<file path="config.mk">
export PLATFORM = asap7
export DESIGN_NAME = conv_seq_ctrl
export DESIGN_NICKNAME = d
export VERILOG_FILES = /design/src/rtl/conv_seq_ctrl.sv
export SDC_FILE = /design/constraint.sdc
export NUM_CORES = 1
export LEC_CHECK = 0
export BUFFER_PORTS_ARGS = -buffer_cell BUFx2_ASAP7_75t_R
export CAP_MARGIN = 20
export CELL_PAD_IN_SITES_DETAIL_PLACEMENT = 0
export CELL_PAD_IN_SITES_GLOBAL_PLACEMENT = 1
export CORE_MARGIN = 2
export CORE_UTILIZATION = 48
export CORNER = TC
export DETAILED_ROUTE_END_ITERATION = 16
export GPL_TIMING_DRIVEN = 0
export PLACE_DENSITY = 0.84
export SETUP_SLACK_MARGIN = 5.0
export SYNTH_ARGS = -nofsm -noshare
export SYNTH_HDL_FRONTEND = slang
export SYNTH_SLANG_ARGS = --single-unit
</file>
<file path="constraint.sdc">
# times in ps, capacitances in fF
create_clock -name clk -period 730 [get_ports clk]
set_input_delay 146 -clock clk [delete_from_list [all_inputs] [get_ports clk]]
set_output_delay 146 -clock clk [all_outputs]
set_load 5 [all_outputs]
</file>
<file path="src/rtl/conv_seq_ctrl.sv">
// conv_seq_ctrl: sequencer for the 1-D convolution engine.
// It takes in a 2N-sample frame (x then h) and then issues the N*N products
// of the full convolution to the external MAC. Each y[k] is flagged on
// out_valid/out_idx.
// Optional feature: define CONV_CTRL_BACKPRESSURE_EN to add an out_ready port.
// While a result is held and out_ready is low, issuing stalls.
//
//  state  | meaning
//  S_LOAD | accepting samples, busy=0
//  S_CALC | one MAC issue per cycle, k outer / i inner
//  S_DONE | last result valid, frame_done pulse, back to S_LOAD
module conv_seq_ctrl #(
    parameter int N  = 8,
    parameter int AW = 3
) (
    input  logic          clk,
    input  logic          reset,
    input  logic          in_en,
    output logic          busy,
    output logic          buf_we,
    output logic [AW:0]   buf_waddr,
    output logic [AW-1:0] mac_xaddr,
    output logic [AW-1:0] mac_haddr,
    output logic          mac_en,
    output logic          mac_clr,
    output logic          out_valid,
`ifdef CONV_CTRL_BACKPRESSURE_EN
    input  logic          out_ready,
`endif
    output logic [AW:0]   out_idx,
    output logic          frame_done
);

    localparam logic [AW:0]   LAST_LOAD = (AW+1)'(2*N-1);
    localparam logic [AW:0]   LAST_K    = (AW+1)'(2*N-2);
    localparam logic [AW:0]   N_M1      = (AW+1)'(N-1);
    localparam logic [AW-1:0] N_M1_S    = AW'(N-1);

    typedef enum logic [1:0] {
        S_LOAD = 2'd0,
        S_CALC = 2'd1,
        S_DONE = 2'd2
    } state_t;

    state_t        state_q, state_d;
    logic [AW:0]   load_cnt_q, load_cnt_d;
    logic [AW:0]   k_q, k_d;
    logic [AW-1:0] i_q, i_d;
    logic          out_valid_q, out_valid_d;
    logic [AW:0]   out_idx_q, out_idx_d;
    logic          frame_done_q, frame_done_d;

    logic          stall;
    logic [AW:0]   k_next;
    logic [AW-1:0] lo_cur, hi_cur, lo_next;

`ifdef CONV_CTRL_BACKPRESSURE_EN
    assign stall = out_valid_q & ~out_ready;
`else
    assign stall = 1'b0;
`endif

    // The i range for the current k and the next k.
    // lo keeps k-i within 0..N-1, so the h index always fits AW bits.
    assign k_next  = k_q + 1'b1;
    assign lo_cur  = (k_q > N_M1) ? AW'(k_q - N_M1) : '0;
    assign hi_cur  = (k_q > N_M1) ? N_M1_S : k_q[AW-1:0];
    assign lo_next = (k_next > N_M1) ? AW'(k_next - N_M1) : '0;

    // Next-state logic, counter updates, and the MAC issue strobes.
    always_comb begin
        state_d      = state_q;
        load_cnt_d   = load_cnt_q;
        k_d          = k_q;
        i_d          = i_q;
        out_valid_d  = 1'b0;
        out_idx_d    = out_idx_q;
        frame_done_d = 1'b0;
        mac_en       = 1'b0;
        mac_clr      = 1'b0;
        if (stall) begin
            out_valid_d  = out_valid_q;
            frame_done_d = frame_done_q;
        end else begin
            case (state_q)
                S_LOAD: begin
                    if (in_en) begin
                        load_cnt_d = load_cnt_q + 1'b1;
                        if (load_cnt_q == LAST_LOAD) begin
                            load_cnt_d = '0;
                            state_d    = S_CALC;
                        end
                    end
                end
                S_CALC: begin
                    mac_en  = 1'b1;
                    mac_clr = (i_q == lo_cur);
                    if (i_q == hi_cur) begin
                        out_valid_d = 1'b1;
                        out_idx_d   = k_q;
                        if (k_q == LAST_K) begin
                            state_d      = S_DONE;
                            frame_done_d = 1'b1;
                            k_d          = '0;
                            i_d          = '0;
                        end else begin
                            k_d = k_next;
                            i_d = lo_next;
                        end
                    end else begin
                        i_d = i_q + 1'b1;
                    end
                end
                S_DONE: begin
                    state_d = S_LOAD;
                end
                default: begin
                    state_d = S_LOAD;
                end
            endcase
        end
    end

    // State and counter registers.
    // An async reset drops any partial frame.
    always_ff @(posedge clk or negedge reset) begin
        if (!reset) begin
            state_q      <= S_LOAD;
            load_cnt_q   <= '0;
            k_q          <= '0;
            i_q          <= '0;
            out_valid_q  <= 1'b0;
            out_idx_q    <= '0;
            frame_done_q <= 1'b0;
        end else begin
            state_q      <= state_d;
            load_cnt_q   <= load_cnt_d;
            k_q          <= k_d;
            i_q          <= i_d;
            out_valid_q  <= out_valid_d;
            out_idx_q    <= out_idx_d;
            frame_done_q <= frame_done_d;
        end
    end

    assign busy       = (state_q != S_LOAD);
    assign buf_we     = in_en & ~busy;
    assign buf_waddr  = load_cnt_q;
    assign mac_xaddr  = i_q;
    assign mac_haddr  = AW'(k_q - {1'b0, i_q});
    assign out_valid  = out_valid_q;
    assign out_idx    = out_idx_q;
    assign frame_done = frame_done_q;

endmodule

</file>
Word-level counts from Yosys, hierarchy flattened
Cells that the tools add are included.
{ "op_classes": {"add_sub_neg": 6, "magnitude_cmp": 2, "eq_ne": 9, "muxes": 19, "n_bitwise": 2, "n_reduce_logical": 5} }
{ "ops": {"columns": ["operator", "n"], "rows": [
  ["$mux 3", 5],
  ["$add 4x1->4 const B", 2],
  ["$eq 4x4->1 const B", 2],
  ["$gt 4x3->1 const B", 2],
  ["$mux 2", 4],
  ["$mux 4", 2],
  ["$ne 2x2->1 const B", 4],
  ["$mux 1", 7],
  ["$eq 3x3->1", 2],
  ["$sub 3x3->3 const B", 2],
  ["$pmux 2 s2", 1],
  ["$reduce_and 2->1", 2],
  ["$reduce_and 4->1", 1],
  ["$add 3x1->3 const B", 1],
  ["$sub 3x3->3", 1],
  ["$eq 2x1->1 const B", 1],
  ["$logic_not 2->1", 1],
  ["$reduce_bool 2->1", 1],
  ["$and 1x1->1", 1],
  ["$not 1->1", 1]
]} }
{ "totals": {"reg_bits": 19, "input_bits": 3, "output_inout_bits": 20, "word_cells": 50} }

Depth between registers and ports, before layout
Gate-level depths: netlist of run 1.
{ "logic_depth": {"depth_word": 5, "mapped_depth": 8, "ltp_nobuf": 6} }

Worst setup path after synthesis of run 1
Ideal clock, no wire load.
{ "synth_timing": {"path_type": "reg-to-output", "startpoint": "reg k_q[1]", "endpoint": "out mac_clr", "arrival_time_ps": 230.9, "required_time_ps": 584.0, "slack_ps": 353.1, "stages_incl_launch_ff": 6, "n_path_buf": 1, "cell_sequence": "DFFASRHQNx1 > BUFx2 > OR3x1 > AND3x1 > XNOR2x2 > OA211x2"} }
{ "synth_between": {"elab_chain_cells": 4, "elab_cells_between_ends": 5, "classes_between": "add/sub: 1; order compare: 1; eq/ne: 1; mux: 2"} }
{ "synth_rtl": {"columns": ["element", "line", "text"], "rows": [
  ["start: declaration", "47", "logic [AW:0] k_q, k_d;"],
  ["start signal: assignment", "138", "k_q <= k_d;"],
  ["$gt 4x3->1 or $sub 3x3->3 (tied branches)", "66", "assign lo_cur = (k_q > N_M1) ? AW'(k_q - N_M1) : '0;"],
  ["$mux 3 (*)", "66", null],
  ["$eq 3x3->1 (*)", "97", "mac_clr = (i_q == lo_cur);"],
  ["$mux 1 (*)", "85", "case (state_q)"],
  ["end: declaration", "25", "output logic mac_clr,"]
]} }
Every way passes the cells marked *; elsewhere a longest branch is shown, timed or not.

Worst setup path in the final report of run 1
Ends and elaborated chain as after synthesis.

==> qor.csv, run 1 <==
metric,value,unit
placed insts,206,
clk slew on worst S/H paths,37,ps
Global Route M2 Usage,0.0949,
NetSw,0.0124,mW
Combinational Power Share,0.060,
"Slew Viols, Final",0,
global-route wire length before repair,557,um
fmax,2.16,GHz
Syn Area/Cell,0.141,sq um
gpl congestion,0.501,
RSZ-0062 raised after global routing,no,
Fill cells,203,
clock buffer depth,2,
IO Pins,23,
setup TNS,0,ps
MaxCap Viol Count,0,
total track usage,0.0431,
layout cell share with drive strength beyond 1,0.417,
CTS tree,built,
Synth cell types,32,
height of the die,10.0,um
CTS root buffer,BUFx2,
synth cell count leaders,"DFFASRHQNx1, INVx1, XNOR2x2, OA211x2",
Slew headroom,0.742,
worst hold slack,54.2,ps
die area,101,sq um
Synth area leaders,"DFFASRHQNx1, XNOR2x2, OA211x2",
H-tree lvl count,1,
Setup Skew,5.02,ps
initial core utilization,0.521,
Nets,173,
Worst setup EP type,primary output,
Detail Route Antenna Nets,0,
vias per cell,5.79,
Clock Sinks,19,
Yosys warnings,1,
vias in the first global route,1154,
# Post-CTS Setup Buffers,0,
commonest register cell after synthesis,DFFASRHQNx1,
worst hold path class,register to register,
crit path max fanout,10,
Yosys top cell area share,0.411,
worst skew pair latency,48,ps
Die W,10.0,um
Cells after Synth,124,
Hold Buf Count CTS,0,
Crit path arrival time,318,ps
largest net degree at the start of global routing,20,
P_int,0.0277,mW
Non-Filler Instances,210,
DR WL/cell,1.59,um
Initial DRT Pass Iterations,3,
register area share after synthesis,0.411,
vias,1215,
Worst EP required,584,ps
Pleak,21.1,nW
FF+latch area,7.20,sq um
Seq pwr share,0.557,
status,"finished, final reports clean",
DRT iter0 DRCs,23,
final instance area,21.5,sq um
Setup crit start kind,register,
final routed DRC violation total,0,
synthesis-stage register bit count,19,
total power,0.0401,mW
GRT overflow,0,
Max VDD drop,0.651,mV
Antenna diodes,0,
Final min period,464,ps
Slew @ Worst Pin,82.6,ps
sw frac,0.309,
final worst path period share,0.636,
Finish-stage setup viols,0,
PortBufs,22,
Placeable Area,33.7,sq um
Setup CP Type,register to primary output,
grt M3 use,0.0844,
cell area power density,1870,nW/um^2
drt total wl,333,um
M4 Resource Use GR,0.0154,
row count,21,
Fin. Hold Viols,0,
post-cts sizing count,0,
synthesized cell area,17.5,sq um
Clk pwr share,0.383,
DPL Wire Length,266,um
post-synth top area cell,DFFASRHQNx1,
CTS buffer count,3,
Area after DPL,21.2,sq um
area grow syn2layout,22.4,%
"FFs w/ async S/R, synth",1.00,
"Most Used Layer, Global Route",M2,
Multi-input gate area,8.31,sq um
-- cell families after synthesis --
family,synth area share
AOI/OAI and AO/OA,0.190
xor gates and xnor gates,0.111
buffers and inverters,0.113
adders and majority gates,0.0116
and+or+nand+nor,0.162
other,0.00249
DFF,0.411
-- registers in the layout, summed over array words and instances, names as in the netlist --
name	cells
buf_waddr	4
k_q	4
mac_xaddr	3
out_idx	4
frame_done	1
state_q	2
out_valid	1
-- final timing paths --
check                                         startpoint                        to  slack (ps)  cells after the start
worst max-delay path                  k_q[1]$_DFFE_PN0P_                   mac_clr         266                      6
worst min-delay path            buf_waddr[3]$_DFFE_PN0P_    state_q[0]$_DFFE_PN0P_          54                      1
worst max register to register  mac_xaddr[1]$_DFFE_PN0P_        k_q[3]$_DFFE_PN0P_         428                      7
worst min register to register  buf_waddr[3]$_DFFE_PN0P_    state_q[0]$_DFFE_PN0P_          54                      1
max in group asynchronous                          reset  mac_xaddr[2]$_DFFE_PN0P_         604                      1
min in group asynchronous                          reset  buf_waddr[1]$_DFFE_PN0P_         100                      1
-- power by group through the flow --
stage	Clock (mW)	Sequential (mW)	Combinational [mW]
floorplan	0	0.0232	0.00140
global placement	0	0.0231	0.00237
detailed placement	0	0.0232	0.00239
CTS	0.0157	0.0224	0.00240
global route	0.0171	0.0223	0.00259
finish	0.0154	0.0224	0.00241
-- final cells by class --
| class | count | area share |
|---|---|---|
| clock buffers | 3 | 0.0102 |
| multi-input cells | 73 | 0.387 |
| plain buffers | 9 | 0.0408 |
| clock inverters | 1 | 0.00408 |
| repair buffers | 22 | 0.0747 |
| well taps | 42 | 0.0571 |
| flip-flops and latches | 19 | 0.336 |
| tie cells | 19 | 0.0387 |
| inverters | 22 | 0.0516 |
-- layer usage --
metal | wire length, um | up-vias
M2 | 123 | 652
M3 | 164 | 70
M6 | 0 | 0
M1 | - | 474
M5 | 14 | 0
M7 | 0 | -
M4 | 29 | 19
-- layout by cell type (no fill, tap or decap) --
cell	n
OA22x2	1
AND4x2	1
INVx4	1
INVx8	1
OR2x2	3
FAx1	1
AOI21x1	3
AND3x1	3
DFFASRHQNx1	19
BUFx6f	3
INVx2	1
AO32x1	1
OAI22x1	1
INVx1	19
OR3x1	3
TIEHIx1	19
INVx3	1
AND4x1	2
BUFx2	31
OA21x2	3
AO22x2	1
XOR2x2	2
AO221x1	2
AO32x2	1
OA211x2	8
AND2x2	3
XNOR2x1	1
OAI21x1	2
NOR2x1	5
XNOR2x2	9
NAND2x1	6
AO21x1	6
OR4x1	5
-- through the flow --
stage,setup slack [ps],utilization
floorplan,353,-
global placement,323,0.628
detailed placement,322,0.628
CTS,264,0.637
global route,254,0.637
finish,266,0.637
-- worst max-delay path, cell delays in order (launching register included) --
cell and delay, ps:
DFFASRHQNx1 74, BUFx2 41, OR3x1 27, AND3x1 28, XNOR2x2 35, OA211x2 36, BUFx2 28
No activity file was read; power rests on OpenSTA's default activity.
==> run 2: changes to the inputs <==
--- a/config.mk
+++ b/config.mk
@@ -10,11 +10,11 @@
 export CELL_PAD_IN_SITES_DETAIL_PLACEMENT = 0
 export CELL_PAD_IN_SITES_GLOBAL_PLACEMENT = 1
 export CORE_MARGIN = 2
-export CORE_UTILIZATION = 48
+export CORE_UTILIZATION = 45
 export CORNER = TC
 export DETAILED_ROUTE_END_ITERATION = 16
 export GPL_TIMING_DRIVEN = 0
-export PLACE_DENSITY = 0.84
+export PLACE_DENSITY = 0.8
 export SETUP_SLACK_MARGIN = 5.0
 export SYNTH_ARGS = -nofsm -noshare
 export SYNTH_HDL_FRONTEND = slang
==> constraint.sdc (replaced) <==
# times in ps, capacitances in fF
create_clock -name clk -period 475 [get_ports clk]
set_input_delay 95 -clock clk [delete_from_list [all_inputs] [get_ports clk]]
set_output_delay 95 -clock clk [all_outputs]
set_load 5 [all_outputs]
==> run 2 against run 1 <==
Count of clock-buffer cells in the layout increased by 1; wire length decreased by 0.90%; via count increased by 2.9%; die area up 4.0%; global-route usage shrank 0.28 points; sequential share of layout area down 0.068 points; worst hold slack worse by 1.9 ps; power is 52% higher; critical path depth stayed put; clock skew shrank 1.3 ps; critical endpoint unchanged; largest cell class unchanged.
==> qor.csv, run 2 (synthesized netlist as in run 1, its figures left out) <==
metric,value,unit
MaxCap Viol Count,0,
Antenna diodes,0,
cell area power density,2830,nW/um^2
Worst EP required,380,ps
final routed DRC violation total,0,
slowest cell delay on critical path,74,ps
row count,22,
setup ws final,63.4,ps
Placeable Area,36.6,sq um
CTS buffer count,3,
Clock Sinks,19,
RSZ-0062 raised after global routing,no,
worst skew pair latency,46,ps
DP Worst Slack,119,ps
Die W,10.2,um
# Post-CTS Setup Buffers,0,
R2R setup slack,167,ps
Crit path top cell by count,BUFx2,
H-tree lvl count,1,
fmax,2.43,GHz
GRT overflow,0,
largest net degree at the start of global routing,20,
Pleak,21.0,nW
DPL Wire Length,260,um
Nets,173,
Finish-stage setup viols,0,
die area,105,sq um
CP top delay family,flip-flops,
clock buffer depth,2,
DRT iter0 DRCs,38,
initial core utilization,0.480,
Hold Buf Count CTS,0,
Setup Skew,3.77,ps
"commonest non-fill, non-tap cell in the layout",BUFx2,
crit path max fanout,10,
Critical-path top delay cell,DFFASRHQNx1,
vias in the first global route,1165,
Initial DRT Pass Iterations,2,
area grow syn2layout,22.6,%
Setup crit start kind,register,
total power,0.0609,mW
"commonest non-fill, non-tap cells in the layout","BUFx2, INVx1, DFFASRHQNx1, TIEHIx1, XNOR2x2",
post-cts sizing count,0,
final worst path period share,0.867,
"Slew Viols, Final",0,
setup TNS,0,ps
status,"finished, final reports clean",
vias per cell,5.90,
vias,1250,
Setup CP Type,register to primary output,
DR WL/cell,1.56,um
drt total wl,330,um
Crit Reg-Reg Endpoint,k_q[3]$_DFFE_PN0P_,
Fin. Hold Viols,0,
cell-by-cell trace of the critical path,"BUFx2, OR3x1, AND3x1, XNOR2x2, OA211x2, BUFx2",
total track usage,0.0402,
layout cell share with drive strength beyond 1,0.417,
Detail Route Antenna Nets,0,
critical path endpoint,mac_clr,
Crit path arrival time,317,ps
CTS root buffer,BUFx2,
worst setup path start,k_q[1]$_DFFE_PN0P_,
global-route wire length before repair,543,um
worst hold path class,input port to asynchronous set/reset pin,
reg2reg path depth,7,
Slew headroom,0.743,
gpl congestion,0.487,
CTS tree,built,
Worst setup EP type,primary output,
clk slew on worst S/H paths,32,ps
Worst R2R Start,mac_xaddr[1]$_DFFE_PN0P_,
Final min period,412,ps
Util after Layout,0.588,
PortBufs,22,
Max VDD drop,0.789,mV
height of the die,10.2,um
Buf/Inv on CP,2,
number of stages on the worst setup path,6,
IO Pins,23,
Slew @ Worst Pin,82.2,ps
-- run 2: worst min-delay path by stage --
stage                     slack, ps                      from                       end
after global placement           56  buf_waddr[3]$_DFFE_PN0P_    state_q[0]$_DFFE_PN0P_
after CTS                        53                     reset  buf_waddr[0]$_DFFE_PN0P_
after detailed placement         57  buf_waddr[3]$_DFFE_PN0P_    state_q[0]$_DFFE_PN0P_
final                            52                     reset  buf_waddr[0]$_DFFE_PN0P_
after global routing             52                     reset  buf_waddr[0]$_DFFE_PN0P_
after floorplan                  55  buf_waddr[3]$_DFFE_PN0P_    state_q[0]$_DFFE_PN0P_
-- run 2: layout make-up --
cell class | instances | area, sq um
plain buffers | 9 | 0.875
clock buffers | 4 | 0.292
fillers | 199 | 15.1
inverters | 22 | 1.11
multi-input cells | 73 | 8.31
flip-flops and latches | 19 | 7.20
well taps | 44 | 1.28
tie cells | 19 | 0.831
repair buffers | 22 | 1.60
-- run 2: per-layer routing --
metal | vias to the layer above | routed length [um] | part of all wire | global-route usage
M1 | 474 | - | - | -
M2 | 683 | 126 | 0.38 | 0.0907
M3 | 74 | 162 | 0.49 | 0.0783
M4 | 19 | 27 | 0.082 | 0.0135
M5 | 0 | 14 | 0.042 | 0.0127
M6 | 0 | 0 | 0 | 0
M7 | - | 0 | 0 | 0
-- run 2: stage by stage --
stage	hold WS [ps]	instance area [sq um]	instances
CTS	53.2	21.5	212
finish	52.3	21.5	212
detailed placement	57.3	21.2	208
global route	52.5	21.5	212
floorplan	54.8	18.3	142
global placement	56.0	21.2	208
-- run 2: power by group --
group          internal, mW  switching (mW)
registers            0.0343        0.000167
clock network       0.00861          0.0142
logic              0.000801         0.00286
total                0.0437          0.0172
==> run 3: changes to the inputs <==
==> config.mk (replaced) <==
export PLATFORM = asap7
export DESIGN_NAME = conv_seq_ctrl
export DESIGN_NICKNAME = d
export VERILOG_FILES = /design/src/rtl/conv_seq_ctrl.sv
export SDC_FILE = /design/constraint.sdc
export NUM_CORES = 1
export LEC_CHECK = 0
export CAP_MARGIN = 20
export CELL_PAD_IN_SITES_DETAIL_PLACEMENT = 0
export CELL_PAD_IN_SITES_GLOBAL_PLACEMENT = 1
export CORE_MARGIN = 2
export CORE_UTILIZATION = 49
export CORNER = TC
export DETAILED_ROUTE_END_ITERATION = 16
export DONT_BUFFER_PORTS = 1
export GPL_TIMING_DRIVEN = 0
export PLACE_DENSITY = 0.79
export SETUP_SLACK_MARGIN = 5.0
export SYNTH_ARGS = -nofsm -noshare
export SYNTH_HDL_FRONTEND = slang
export SYNTH_SLANG_ARGS = --single-unit
==> run 3 against run 2 <==
Final area down 7.7%; wire length is 0.61% higher; sequential cell count stayed put; count of clock-buffer cells in the layout decreased by 1; global-route usage hardly changed; utilization is 0.69 points higher; critical path type unchanged; first-iteration DRC count fell by 26%; register-to-register slack improved by 3 ps; worst setup slack gained 12 ps; non-clock buffer count decreased by 22.
==> qor.csv, run 3 (synthesized netlist as in run 1, its figures left out) <==
metric,value,unit
post-cts sizing count,0,
Worst EP required,380,ps
CTS tree,built,
vias per cell,6.15,
Critical-path top delay cell,DFFASRHQNx1,
vias,1157,
DR WL/cell,1.77,um
final worst path period share,0.842,
Non-Filler Instances,188,
worst skew pair latency,49,ps
H-tree lvl count,1,
Slew headroom,0.745,
Slew @ Worst Pin,81.5,ps
DPL Wire Length,261,um
setup TNS,0,ps
slowest cell delay on critical path,76,ps
die area,99.6,sq um
DRT iter0 DRCs,28,
"commonest non-fill, non-tap cells in the layout","INVx1, DFFASRHQNx1, TIEHIx1",
Pleak,18.3,nW
vias in the first global route,1116,
Buf/Inv on CP,1,
Setup Skew,4.66,ps
PortBufs,0,
worst hold path class,input port to asynchronous set/reset pin,
Finish-stage setup viols,0,
"Slew Viols, Final",0,
height of the die,9.98,um
routed length on M2,106,um
Die W,9.98,um
Initial DRT Pass Iterations,4,
final instance area,19.9,sq um
cell area power density,3050,nW/um^2
final routed DRC violation total,0,
GRT overflow,0,
placed insts,184,
clock buffer depth,2,
drt total wl,332,um
row count,21,
global-route wire length before repair,526,um
DP Worst Slack,133,ps
Setup crit start kind,register,
status,"finished, final reports clean",
Fin. Hold Viols,0,
Clock Sinks,19,
Max VDD drop,2.03,mV
Nets,151,
Hold Buf Count CTS,0,
DR WL M3,170,um
Antenna diodes,0,
Area after DPL,19.6,sq um
initial core utilization,0.526,
RSZ-0062 raised after global routing,no,
area grow syn2layout,13.2,%
setup ws final,75.0,ps
Crit path arrival time,305,ps
IO Pins,23,
R2R setup slack,171,ps
gpl congestion,0.513,
Final min period,400,ps
Placeable Area,33.4,sq um
Setup CP Type,register to primary output,
fmax,2.50,GHz
Util after Layout,0.595,
# Post-CTS Setup Buffers,0,
clk slew on worst S/H paths,37,ps
total track usage,0.0407,
Worst setup EP type,primary output,
layout cell share with drive strength beyond 1,0.329,
CTS buffer count,3,
largest net degree at the start of global routing,20,
WL M4,39,um
CTS root buffer,BUFx2,
cell-by-cell trace of the critical path,"BUFx2, OR3x1, AND3x1, XNOR2x2, OA211x2",
MaxCap Viol Count,0,
crit path max fanout,10,
CP top delay family,flip-flops,
Detail Route Antenna Nets,0,
-- run 3: cell types whose count changed in the layout (fill, tap and decap cells not counted) --
| cell | delta |
|---|---|
| BUFx2 | -23 |
| INVx4 | +1 |
-- run 3: path summary, 6_finish.rpt --
kind	endpoint	start	cells after the start
worst max-delay path	mac_clr	k_q[1]$_DFFE_PN0P_	5
worst min-delay path	buf_waddr[3]$_DFFE_PN0P_	reset	0
worst max register to register	k_q[3]$_DFFE_PN0P_	mac_xaddr[1]$_DFFE_PN0P_	7
worst min register to register	state_q[0]$_DFFE_PN0P_	buf_waddr[3]$_DFFE_PN0P_	1
max in group asynchronous	mac_xaddr[2]$_DFFE_PN0P_	reset	0
min in group clk	state_q[0]$_DFFE_PN0P_	buf_waddr[3]$_DFFE_PN0P_	1
-- run 3: layout make-up --
cell class / count / area, sq um
Clock buffer: 3 / 0.219
Sequential cell: 19 / 7.20
Tap cell: 42 / 1.22
Buffer: 9 / 0.875
Multi-Input combinational cell: 73 / 8.31
Inverter: 22 / 1.11
Clock inverter: 1 / 0.0875
Fill cell: 179 / 13.5
Tie cell: 19 / 0.831
-- run 3: stage by stage --
step	total power, mW	hold WS (ps)
after floorplan	0.0377	54.8
after global placement	0.0378	56.3
after detailed placement	0.0378	57.3
after CTS	0.0611	16.4
after global routing	0.0626	12.6
final	0.0607	15.7
-- run 3: power by group --
part           leakage [nW]  internal [mW]  switching [mW]
sequential             3.40         0.0342        0.000179
clock                 0.307        0.00759          0.0165
combinational          14.6       0.000367         0.00186
-- run 3: routing by layer --
layer	vias up	GRT usage	part of all wire
M7	-	0	0
M6	0	0	0
M5	0	0.0120	0.045
M4	21	0.0179	0.12
M3	80	0.0887	0.51
M2	625	0.0782	0.32
M1	431	-	-
